==> src/rtl/mips_fetch_stage.sv <==
// MIPS instruction-fetch stage: program counter, instruction-ROM word address,
// and the IF/ID pipeline register, with stall, flush, redirect and a sticky
// fetch fault. Optional performance counters are enabled by defining
// FETCH_PERF_CNT_EN.
module mips_fetch_stage #(
    parameter int unsigned DATA_WIDTH = 32,
    parameter int unsigned ADDR_WIDTH = 8,
    parameter logic [31:0] RESET_PC   = 32'h0040_0000
) (
    input  logic                  clk,
    input  logic                  reset,
    input  logic                  stall_i,
    input  logic                  flush_i,
    input  logic                  redirect_i,
    input  logic [31:0]           redirect_pc_i,
    output logic [ADDR_WIDTH-1:0] rom_addr_o,
    input  logic [DATA_WIDTH-1:0] rom_data_i,
    output logic [31:0]           pc_o,
    output logic [DATA_WIDTH-1:0] if_id_instr_o,
    output logic [31:0]           if_id_pc_plus4_o,
    output logic                  if_id_valid_o,
    output logic                  fault_o
`ifdef FETCH_PERF_CNT_EN
    ,
    output logic [31:0]           fetch_count_o,
    output logic [31:0]           stall_count_o
`endif
);

    localparam int unsigned WORD_OFF_W = 30;

    logic [WORD_OFF_W-1:0] off_word;
    logic                  pc_invalid;
    logic [31:0]           pc_plus4;

    logic [31:0]           pc_d;
    logic [DATA_WIDTH-1:0] instr_d;
    logic [31:0]           pc4_d;
    logic                  valid_d;
    logic                  fault_d;
    logic                  fetch_ok;
    logic                  stall_cnt_en;

    // Word offset of the PC from the ROM base; wrap-around catches pc < RESET_PC.
    always_comb begin
        off_word   = WORD_OFF_W'((pc_o - RESET_PC) >> 2);
        rom_addr_o = off_word[ADDR_WIDTH-1:0];
        pc_invalid = (|pc_o[1:0]) | (|off_word[WORD_OFF_W-1:ADDR_WIDTH]);
        pc_plus4   = pc_o + 32'd4;
    end

    // Next-state selection: redirect > flush > stall > normal fetch.
    always_comb begin
        pc_d         = pc_o;
        instr_d      = if_id_instr_o;
        pc4_d        = if_id_pc_plus4_o;
        valid_d      = if_id_valid_o;
        fault_d      = fault_o;
        fetch_ok     = 1'b0;
        stall_cnt_en = stall_i & ~redirect_i;

        if (redirect_i) begin
            pc_d    = redirect_pc_i;
            instr_d = '0;
            pc4_d   = '0;
            valid_d = 1'b0;
        end else if (flush_i) begin
            instr_d = '0;
            pc4_d   = '0;
            valid_d = 1'b0;
            if (!stall_i) begin
                pc_d = pc_plus4;
            end
        end else if (!stall_i) begin
            pc_d = pc_plus4;
            if (pc_invalid) begin
                instr_d = '0;
                pc4_d   = '0;
                valid_d = 1'b0;
                fault_d = 1'b1;
            end else begin
                instr_d  = rom_data_i;
                pc4_d    = pc_plus4;
                valid_d  = 1'b1;
                fetch_ok = 1'b1;
            end
        end
    end

    // PC, IF/ID and fault registers.
    always_ff @(posedge clk) begin
        if (reset) begin
            pc_o             <= RESET_PC;
            if_id_instr_o    <= '0;
            if_id_pc_plus4_o <= '0;
            if_id_valid_o    <= 1'b0;
            fault_o          <= 1'b0;
        end else begin
            pc_o             <= pc_d;
            if_id_instr_o    <= instr_d;
            if_id_pc_plus4_o <= pc4_d;
            if_id_valid_o    <= valid_d;
            fault_o          <= fault_d;
        end
    end

`ifdef FETCH_PERF_CNT_EN
    // Fetch and stall event counters, wrapping modulo 2^32.
    always_ff @(posedge clk) begin
        if (reset) begin
            fetch_count_o <= '0;
            stall_count_o <= '0;
        end else begin
            if (fetch_ok) begin
                fetch_count_o <= fetch_count_o + 32'd1;
            end
            if (stall_cnt_en) begin
                stall_count_o <= stall_count_o + 32'd1;
            end
        end
    end
`else
    logic unused_perf;
    assign unused_perf = fetch_ok ^ stall_cnt_en;
`endif

endmodule
==> config.mk <==
export PLATFORM = ihp-sg13g2
export DESIGN_NAME = mips_fetch_stage
export DESIGN_NICKNAME = d
export VERILOG_FILES = /design/src/rtl/mips_fetch_stage.sv
export SDC_FILE = /design/constraint.sdc
export NUM_CORES = 1
export LEC_CHECK = 0
export ABC_AREA = 0
export BUFFER_PORTS_ARGS = -buffer_cell sg13g2_buf_2
export CAP_MARGIN = 20
export CORE_MARGIN = 20
export CORE_UTILIZATION = 40
export CTS_CLUSTER_SIZE = 7
export DETAILED_ROUTE_END_ITERATION = 6
export PLACE_DENSITY = 0.67
export SLEW_MARGIN = 20
export SYNTH_ARGS = -nofsm -noshare
export SYNTH_HDL_FRONTEND = slang
export SYNTH_SLANG_ARGS = --single-unit
==> constraint.sdc <==
create_clock -name clk -period 1.7 [get_ports clk]
set_clock_uncertainty 0.15 [all_clocks]
set_input_delay 0.34 -clock clk [delete_from_list [all_inputs] [get_ports clk]]
set_output_delay 0.34 -clock clk [all_outputs]
set_load 0.05 [all_outputs]
==> flow_summary.toml, run 1 <==
[global_routing]
grt.total_usage = 0.0783
grt_pass1_vias = 4077
antenna_found_initial = 0
overflow = 0
grt_max_degree = 17
grt_pass1_wl_um = 28200

[setup_path]
cp_slowest_cell = "and4_1"
r2r_slack_ns = 0.14
crit_path_end_kind = "flop"
crit_chain = "or4_1 > nor4_1 > and4_1 > buf_8 > buf_2 > a22oi_1 > nor2_1"
cp-start-kind = "flop"
crit_fanout = 8
arrival_ns = 1.57
crit_start = "pc_o[25]"
slowest_delay_ns = 0.27
r2r-start = "pc_o[25]"
path_class = "reg2reg"
cp-endpoint = "if_id_instr_o[16]"
r2r-end = "if_id_instr_o[16]"
reg2regPathDepth = 7
crit_required_ns = 1.71

[timing]
min_period_ns = 1.56
hold_ws_ns = 0.0791
worst_slack_ns = 0.143
tightest_slew_ns = 0.292
tns_ns = 0
rsz0062_at_grt = "false"
max_slew_margin = 0.884
final-hold-violation-count = 0
fin_crit_sh = 0.916
fmaxAchievable_ghz = 0.642
slew_violations = 0
setup_viol = 0
drv_fanout = 1

[placed_design]
gp_congestion = 0.550
io_buffers = 152
pre_cts_ws_ns = 0.141
dp_hpwl_um = 15600

[clock_network]
insertion_delay_ns = 0.29
h-tree-depth = 4
cts_resized = 0
root_buffer = "buf_8"
ctsHoldBuffers = 0
cts_tree = "done"
path_clk_slew_ns = 0.03
clk_path_buf_depth = 2
cts-buffers-inserted = 17
cts_setup_buffers = 0
clock_sinks = 75

[power]
power_uw = 4940
p_leak_uw = 0.591
vdd_drop_max_mv = 8.59
power_density_nw_per_um2 = 476

[routing]
detail_route.drc_violations = 0
wl_um = 19000
wl_per_cell_um = 25.6
dr.pass1.iters = 4
initialDrtViolationCount = 198
detail-route-antenna-nets = 0
vias = 3876
via_per_inst = 5.24

[logic_synthesis]
yosysUniqueCellTypes = 32
seq_area_frac_synth = 0.469
synthTopCellsByArea = "dfrbpq_1 (47%), buf_1 (5.2%), nor2_1 (4.8%), a22oi_1 (4.7%), xnor2_1 (4.1%)"
syn-cell-area_sq_um = 7830
yosys.area.top_type = "dfrbpq_1"
syn_inst = 488
synth-xor-area-share = 0.0593
synthMuxAreaShare = 0
synth-simple-area-share = 0.243
synth_warnings = 1
synth_area_per_cell_sq_um = 16.1
ys_ff_latch = 75
synth_comb_area_leader = "simple AND/OR/NAND/NOR gates"
synth_top_area_frac = 0.469
synth_compound_area_frac = 0.117

[floorplan]
ioPinCount = 175
dieArea_sq_um = 32400
start_util = 0.412
die_h_um = 180
taps = 0
num_rows = 36
die_w_um = 180
core_area_sq_um = 19000

[min_path]
hp-class = "in2reg"

[layout]
diodes = 0
syn2layout_area_growth_pct = 32.5
nFillCells = 1104
utilization = 0.546
drive_gt1_frac = 0.260
finalNetCount = 805

[outcome]
failed_checks = "max-fanout violations"
status = "complete, but fails checks"

[job]
cap_violations = 0
==> cells in the final DEF, fill, tap and decap left out, drive strengths merged <==
| cell type | Yosys | layout |
|---|---|---|
| a21o | 1 | 1 |
| a21oi | 33 | 33 |
| a221oi | 1 | 1 |
| a22oi | 34 | 34 |
| and2 | 10 | 10 |
| and3 | 3 | 3 |
| and4 | 4 | 4 |
| buf | 79 | 230 |
| dfrbpq | 75 | 75 |
| inv | 8 | 13 |
| nand2 | 28 | 28 |
| nand2b | 3 | 3 |
| nand3 | 20 | 20 |
| nand4 | 8 | 8 |
| nor2 | 52 | 52 |
| nor2b | 32 | 32 |
| nor3 | 12 | 12 |
| nor4 | 19 | 19 |
| o21ai | 24 | 24 |
| or2 | 4 | 4 |
| or3 | 1 | 1 |
| or4 | 3 | 3 |
| tiehi | 1 | 75 |
| tielo | 1 | 22 |
| xnor2 | 22 | 22 |
| xor2 | 10 | 10 |
==> synthesized netlist by cell type, drive strengths merged <==
master	count
a21o	1
a21oi	33
a221oi	1
a22oi	34
and2	10
and3	3
and4	4
buf	79
dfrbpq	75
inv	8
nand2	28
nand2b	3
nand3	20
nand4	8
nor2	52
nor2b	32
nor3	12
nor4	19
o21ai	24
or2	4
or3	1
or4	3
tiehi	1
tielo	1
xnor2	22
xor2	10
==> cell type report <==
cell class / count / area, sq um / area share
sequential: 75 / 3670 / 0.354
multi-input combinational: 324 / 3280 / 0.316
timing repair buffer: 213 / 1900 / 0.183
clock buffer: 17 / 749 / 0.0722
tie: 97 / 704 / 0.0678
inverter: 8 / 43.5 / 0.00420
clock inverter: 5 / 27.2 / 0.00262
==> worst max-delay path: cells and delay by family (launching register included) <==
kind,cells,cell delay (ns)
buf+inv,2,0.25
simple gates,4,0.73
compound gates,1,0.09
flops,1,0.21
==> per-layer routing <==
metal,wire (um),up-vias,share of wire,global-route usage
Metal3,8460,63,0.45,0.125
Metal4,458,3,0.024,0.00141
Metal2,10000,1712,0.53,0.195
Metal1,-,2098,-,-
Metal5,30,-,0.0016,0
==> through the flow <==
stage,std cells,cell area (sq um)
5_1_grt,739,10400
2_1_floorplan,583,8520
4_1_cts,739,10400
6_report,739,10400
3_5_place_dp,717,9600
3_3_place_gp,717,9600
==> registers in the layout, indices dropped and copies added, names as in the netlist <==
name,flops
fault_o,1
if_id_instr_o,32
if_id_pc_plus4_o,10
pc_o,32
==> logic make-up after synthesis <==
kind of cell / Yosys count
flip-flops: 75
buffers and inverters: 87
XOR/XNOR: 32
AND/OR/NAND/NOR: 199
other: 2
AO/OA/AOI/OAI: 93
==> worst min path at each step <==
stage	startpoint	endpoint	slack, ns	depth (start not counted)
floorplan	if_id_pc_plus4_o[9]	if_id_pc_plus4_o[9]	0.27	2
global placement	if_id_pc_plus4_o[9]	if_id_pc_plus4_o[9]	0.13	2
detailed placement	if_id_pc_plus4_o[9]	if_id_pc_plus4_o[9]	0.15	2
CTS	redirect_pc_i[8]	pc_o[8]	0.06	3
global route	redirect_pc_i[8]	pc_o[8]	0.07	3
finish	redirect_pc_i[8]	pc_o[8]	0.08	3
==> where the power goes <==
| group | switching [uW] | internal (uW) |
|---|---|---|
| combinational | 305 | 148 |
| sequential | 39.3 | 2440 |
| clock | 592 | 1410 |
| total | 937 | 4000 |
Power figures use the tool's default switching activity.
==> run 2: changes to the inputs <==
--- a/config.mk
+++ b/config.mk
@@ -7,7 +7,7 @@
 export LEC_CHECK = 0
 export ABC_AREA = 0
 export BUFFER_PORTS_ARGS = -buffer_cell sg13g2_buf_2
-export CAP_MARGIN = 20
+export CAP_MARGIN = 10
 export CORE_MARGIN = 20
 export CORE_UTILIZATION = 40
 export CTS_CLUSTER_SIZE = 7
==> constraint.sdc (replaced) <==
create_clock -name clk -period 1.7 [get_ports clk]
set_clock_uncertainty 0.15 [all_clocks]
set_input_delay 0.34 -clock clk [delete_from_list [all_inputs] [get_ports clk]]
set_output_delay 0.34 -clock clk [all_outputs]
set_load 0.02 [all_outputs]
==> flow_summary.toml, run 2 (synthesized netlist as in run 1, its figures left out) <==
[timing]
setup_viol = 0
hold_ws_ns = 0.0713
fin_crit_sh = 0.913
final-hold-violation-count = 0
min_period_ns = 1.55
drv_fanout = 1
tightest_slew_ns = 0.254
max_slew_margin = 0.899
slew_violations = 0
fmaxAchievable_ghz = 0.644
rsz0062_at_grt = "false"
tns_ns = 0

[outcome]
failed_checks = "max-fanout violations"
status = "complete, but fails checks"

[power]
power_uw = 4860
power_density_nw_per_um2 = 467
vdd_drop_max_mv = 12.6
p_leak_uw = 0.592

[floorplan]
dieArea_sq_um = 32400
start_util = 0.412
die_h_um = 180
ioPinCount = 175
num_rows = 36
taps = 0
die_w_um = 180
core_area_sq_um = 19000

[setup_path]
crit_path_end_kind = "flop"
crit_required_ns = 1.71
r2r-start = "pc_o[25]"
crit_start = "pc_o[25]"
cp-start-kind = "flop"
crit_fanout = 8
arrival_ns = 1.56
path_class = "reg2reg"

[global_routing]
grt_pass1_wl_um = 28200
grt_max_degree = 17
grt.total_usage = 0.0786
overflow = 0
grt_pass1_vias = 4143
antenna_found_initial = 0

[layout]
nFillCells = 1091
instances_no_fill = 739
diodes = 0
syn2layout_area_growth_pct = 32.7
reg_top3 = "if_id_instr_o (32), pc_o (32), if_id_pc_plus4_o (10)"
final_cell_mix = "buf_2 (156), dfrbpq_1 (75), tiehi (75)"
finalNetCount = 805
final_common_cell = "buf_2"
fin_area_sq_um = 10400
drive_gt1_frac = 0.261

[routing]
vias = 3900
detail_route.drc_violations = 0
wl_per_cell_um = 25.8
via_per_inst = 5.28
dr.pass1.iters = 4
initialDrtViolationCount = 182
detail-route-antenna-nets = 0
wl_um = 19000

[clock_network]
clk_path_buf_depth = 2
insertion_delay_ns = 0.29
path_clk_slew_ns = 0.03
root_buffer = "buf_8"
ctsHoldBuffers = 0
h-tree-depth = 4
clock_sinks = 75
cts_setup_buffers = 0
cts_resized = 0
cts_tree = "done"
cts-buffers-inserted = 17

[job]
cap_violations = 0

[placed_design]
gp_congestion = 0.551
dp_hpwl_um = 15700
dp.cells = 717
place_area_sq_um = 9620
io_buffers = 152

[min_path]
min_from = "redirect_pc_i[9]"
hp-class = "in2reg"
==> run 2: area by class of cell <==
class,instances,area (sq um),area share
clock inverter,5,27.2,0.00262
clock buffer,17,749,0.0721
inverter,8,43.5,0.00419
multi-input combinational,324,3280,0.316
sequential,75,3670,0.353
timing repair buffer,213,1920,0.184
tie,97,704,0.0677
==> run 2: report_power, final <==
group | switching, uW | internal (uW)
registers | 40.8 | 2440
clock network | 601 | 1410
logic | 216 | 149
==> run 2: worst paths after layout <==
path	end	slack (ns)	cells past startpoint
max	if_id_instr_o[8]	0.15	7
min reg2reg	if_id_pc_plus4_o[9]	0.14	2
min	pc_o[9]	0.07	3
max reg2reg	if_id_instr_o[8]	0.15	7
==> run 2: critical path: stages, from the launching register on <==
cell and delay, ns:
dfrbpq_1 0.22, or4_1 0.21, nor4_1 0.15, and4_1 0.27
buf_8 0.13, buf_1 0.12, a22oi_1 0.08, nor2_1 0.08
==> run 2: metal layers <==
layer   wire length [um]  GRT usage  vias up
Metal5                 0          0        -
Metal4               348          0        0
Metal3              8610      0.127       60
Metal2             10100      0.195     1739
Metal1                 -          -     2101
==> run 2: through the flow <==
step / utilization / worst slack (ns)
floorplan: - / 0.303
global placement: 0.506 / 0.179
detailed placement: 0.506 / 0.147
CTS: 0.547 / 0.139
global route: 0.547 / 0.0139
finish: 0.547 / 0.148
==> run 3: changes to the inputs <==
--- a/config.mk
+++ b/config.mk
@@ -6,6 +6,7 @@
 export NUM_CORES = 1
 export LEC_CHECK = 0
 export ABC_AREA = 0
+export ABC_CLOCK_PERIOD_IN_PS = 1700
 export BUFFER_PORTS_ARGS = -buffer_cell sg13g2_buf_2
 export CAP_MARGIN = 10
 export CORE_MARGIN = 20
==> constraint.sdc (replaced) <==
create_clock -name clk -period 1.7 [get_ports clk]
set_clock_uncertainty 0.15 [all_clocks]
set_input_delay 0.17 -clock clk [delete_from_list [all_inputs] [get_ports clk]]
set_output_delay 0.17 -clock clk [all_outputs]
set_load 0.02 [all_outputs]
==> flow_summary.toml, run 3 (synthesized netlist as in run 1, its figures left out) <==
[clock_network]
cts-buffers-inserted = 17
h-tree-depth = 4
clk_path_buf_depth = 2
cts_tree = "done"
insertion_delay_ns = 0.29
clock_sinks = 75
path_clk_slew_ns = 0.03
cts_resized = 0
root_buffer = "buf_8"

[routing]
initialDrtViolationCount = 168
wl_um = 20500
vias = 4242
via_per_inst = 5.26
detail_route.drc_violations = 0
wl_per_cell_um = 25.5
dr.pass1.iters = 4
detail-route-antenna-nets = 0

[setup_path]
r2r-end = "if_id_instr_o[25]"
crit_path_end_kind = "flop"
cp_slowest_cell = "and4_1"
cp-endpoint = "if_id_instr_o[25]"
worst-path-buf-inv = 1
crit_start = "pc_o[16]"
r2r-start = "pc_o[16]"
slowest_delay_ns = 0.33
crit_required_ns = 1.71
path_class = "reg2reg"
crit_chain = "nor4_1 > and2_1 > and4_1 > buf_2 > nand3_1 > a21oi_1"
cp_num_cells = 6
arrival_ns = 1.58
cp-start-kind = "flop"
cp_top_family = "simple AND/OR/NAND/NOR gates"
crit_fanout = 8
r2r_slack_ns = 0.13
reg2regPathDepth = 6

[floorplan]
num_rows = 36
taps = 0
die_w_um = 180
start_util = 0.412
die_h_um = 180
ioPinCount = 175
core_area_sq_um = 19000
dieArea_sq_um = 32400

[layout]
finalNetCount = 872
diodes = 0
final_cell_mix = "buf_2 (155), dfrbpq_1 (75), tiehi (75)"
final_common_cell = "buf_2"
reg_top3 = "if_id_instr_o (32), pc_o (32), if_id_pc_plus4_o (10)"
instances_no_fill = 806
drive_gt1_frac = 0.237
syn2layout_area_growth_pct = 46.2
nFillCells = 986

[min_path]
min_path_cells = 3
hp-class = "in2reg"

[power]
power_density_nw_per_um2 = 432
p_leak_uw = 0.556
vdd_drop_max_mv = 8.33

[timing]
max_slew_margin = 0.899
tns_ns = 0
drv_fanout = 1
tightest_slew_ns = 0.253
fmaxAchievable_ghz = 0.638
rsz0062_at_grt = "false"
final-hold-violation-count = 0
worst_slack_ns = 0.133
slew_violations = 0
min_period_ns = 1.57
setup_viol = 0
fin_crit_sh = 0.921

[outcome]
status = "complete, but fails checks"
failed_checks = "max-fanout violations"

[global_routing]
overflow = 0
grt_pass1_wl_um = 30400
antenna_found_initial = 0
grt_max_degree = 17
grt_pass1_vias = 4420
grt.total_usage = 0.0845

[placed_design]
io_buffers = 152
gp_congestion = 0.551
pre_cts_ws_ns = 0.112
dp.cells = 718
dp_hpwl_um = 15500

[job]
cap_violations = 0
==> run 3: changes by cell type in the layout (fill, tap and decap cells not counted) <==
cell | previous run | this run
dlygate4sd3_1 | 0 | 65
buf_8 | 6 | 5
buf_1 | 51 | 55
buf_2 | 156 | 155
==> run 3: metrics by stage <==
stage                     hold slack (ns)  utilization  instance area [sq um]  power (uW)
after floorplan                     0.130            -                   8520        2730
after global placement              0.137        0.505                   9610        2850
after CTS                        0.000329        0.602                  11400        4970
after detailed placement            0.148        0.505                   9610        2860
final                              0.0130        0.603                  11500        4950
after global routing               0.0169        0.603                  11500        5100
==> run 3: worst min-delay path: stages <==
cell and delay [ns]:
buf_2 0.06, nor2_1 0.12, nor4_2 0.06
==> run 3: what timing repair did <==
item / CTS / global route
hold buffers: 65 / 0
setup buffers: 0 / 1
endpoints found under the hold margin: 67 / 0
setup endpoints to repair: 0 / 1
==> run 3: worst min-delay path by stage <==
stage	to	from
floorplan	pc_o[0]	redirect_pc_i[0]
global placement	if_id_pc_plus4_o[7]	if_id_pc_plus4_o[7]
detailed placement	if_id_instr_o[24]	if_id_instr_o[24]
CTS	pc_o[28]	redirect_pc_i[28]
global route	pc_o[28]	redirect_pc_i[28]
finish	pc_o[28]	redirect_pc_i[28]
==> run 3: per-layer routing <==
layer,vias to the layer above,track usage,wire length (um)
Metal1,2236,-,-
Metal2,1934,0.212,11000
Metal4,0,0.00212,413
Metal5,-,0,0
Metal3,72,0.133,9140
==> run 3: area by class of cell <==
type / instances / area (sq um) / share of cell area
clock buffer: 17 / 749 / 0.0654
tie: 97 / 704 / 0.0614
multi-input combinational: 324 / 3280 / 0.287
sequential: 75 / 3670 / 0.321
inverter: 8 / 43.5 / 0.00380
clock inverter: 5 / 27.2 / 0.00238
timing repair buffer: 280 / 2980 / 0.260
==> run 3: power by group <==
group / internal [uW] / switching (uW)
sequential: 2440 / 39.6
combinational: 227 / 235
clock: 1410 / 595
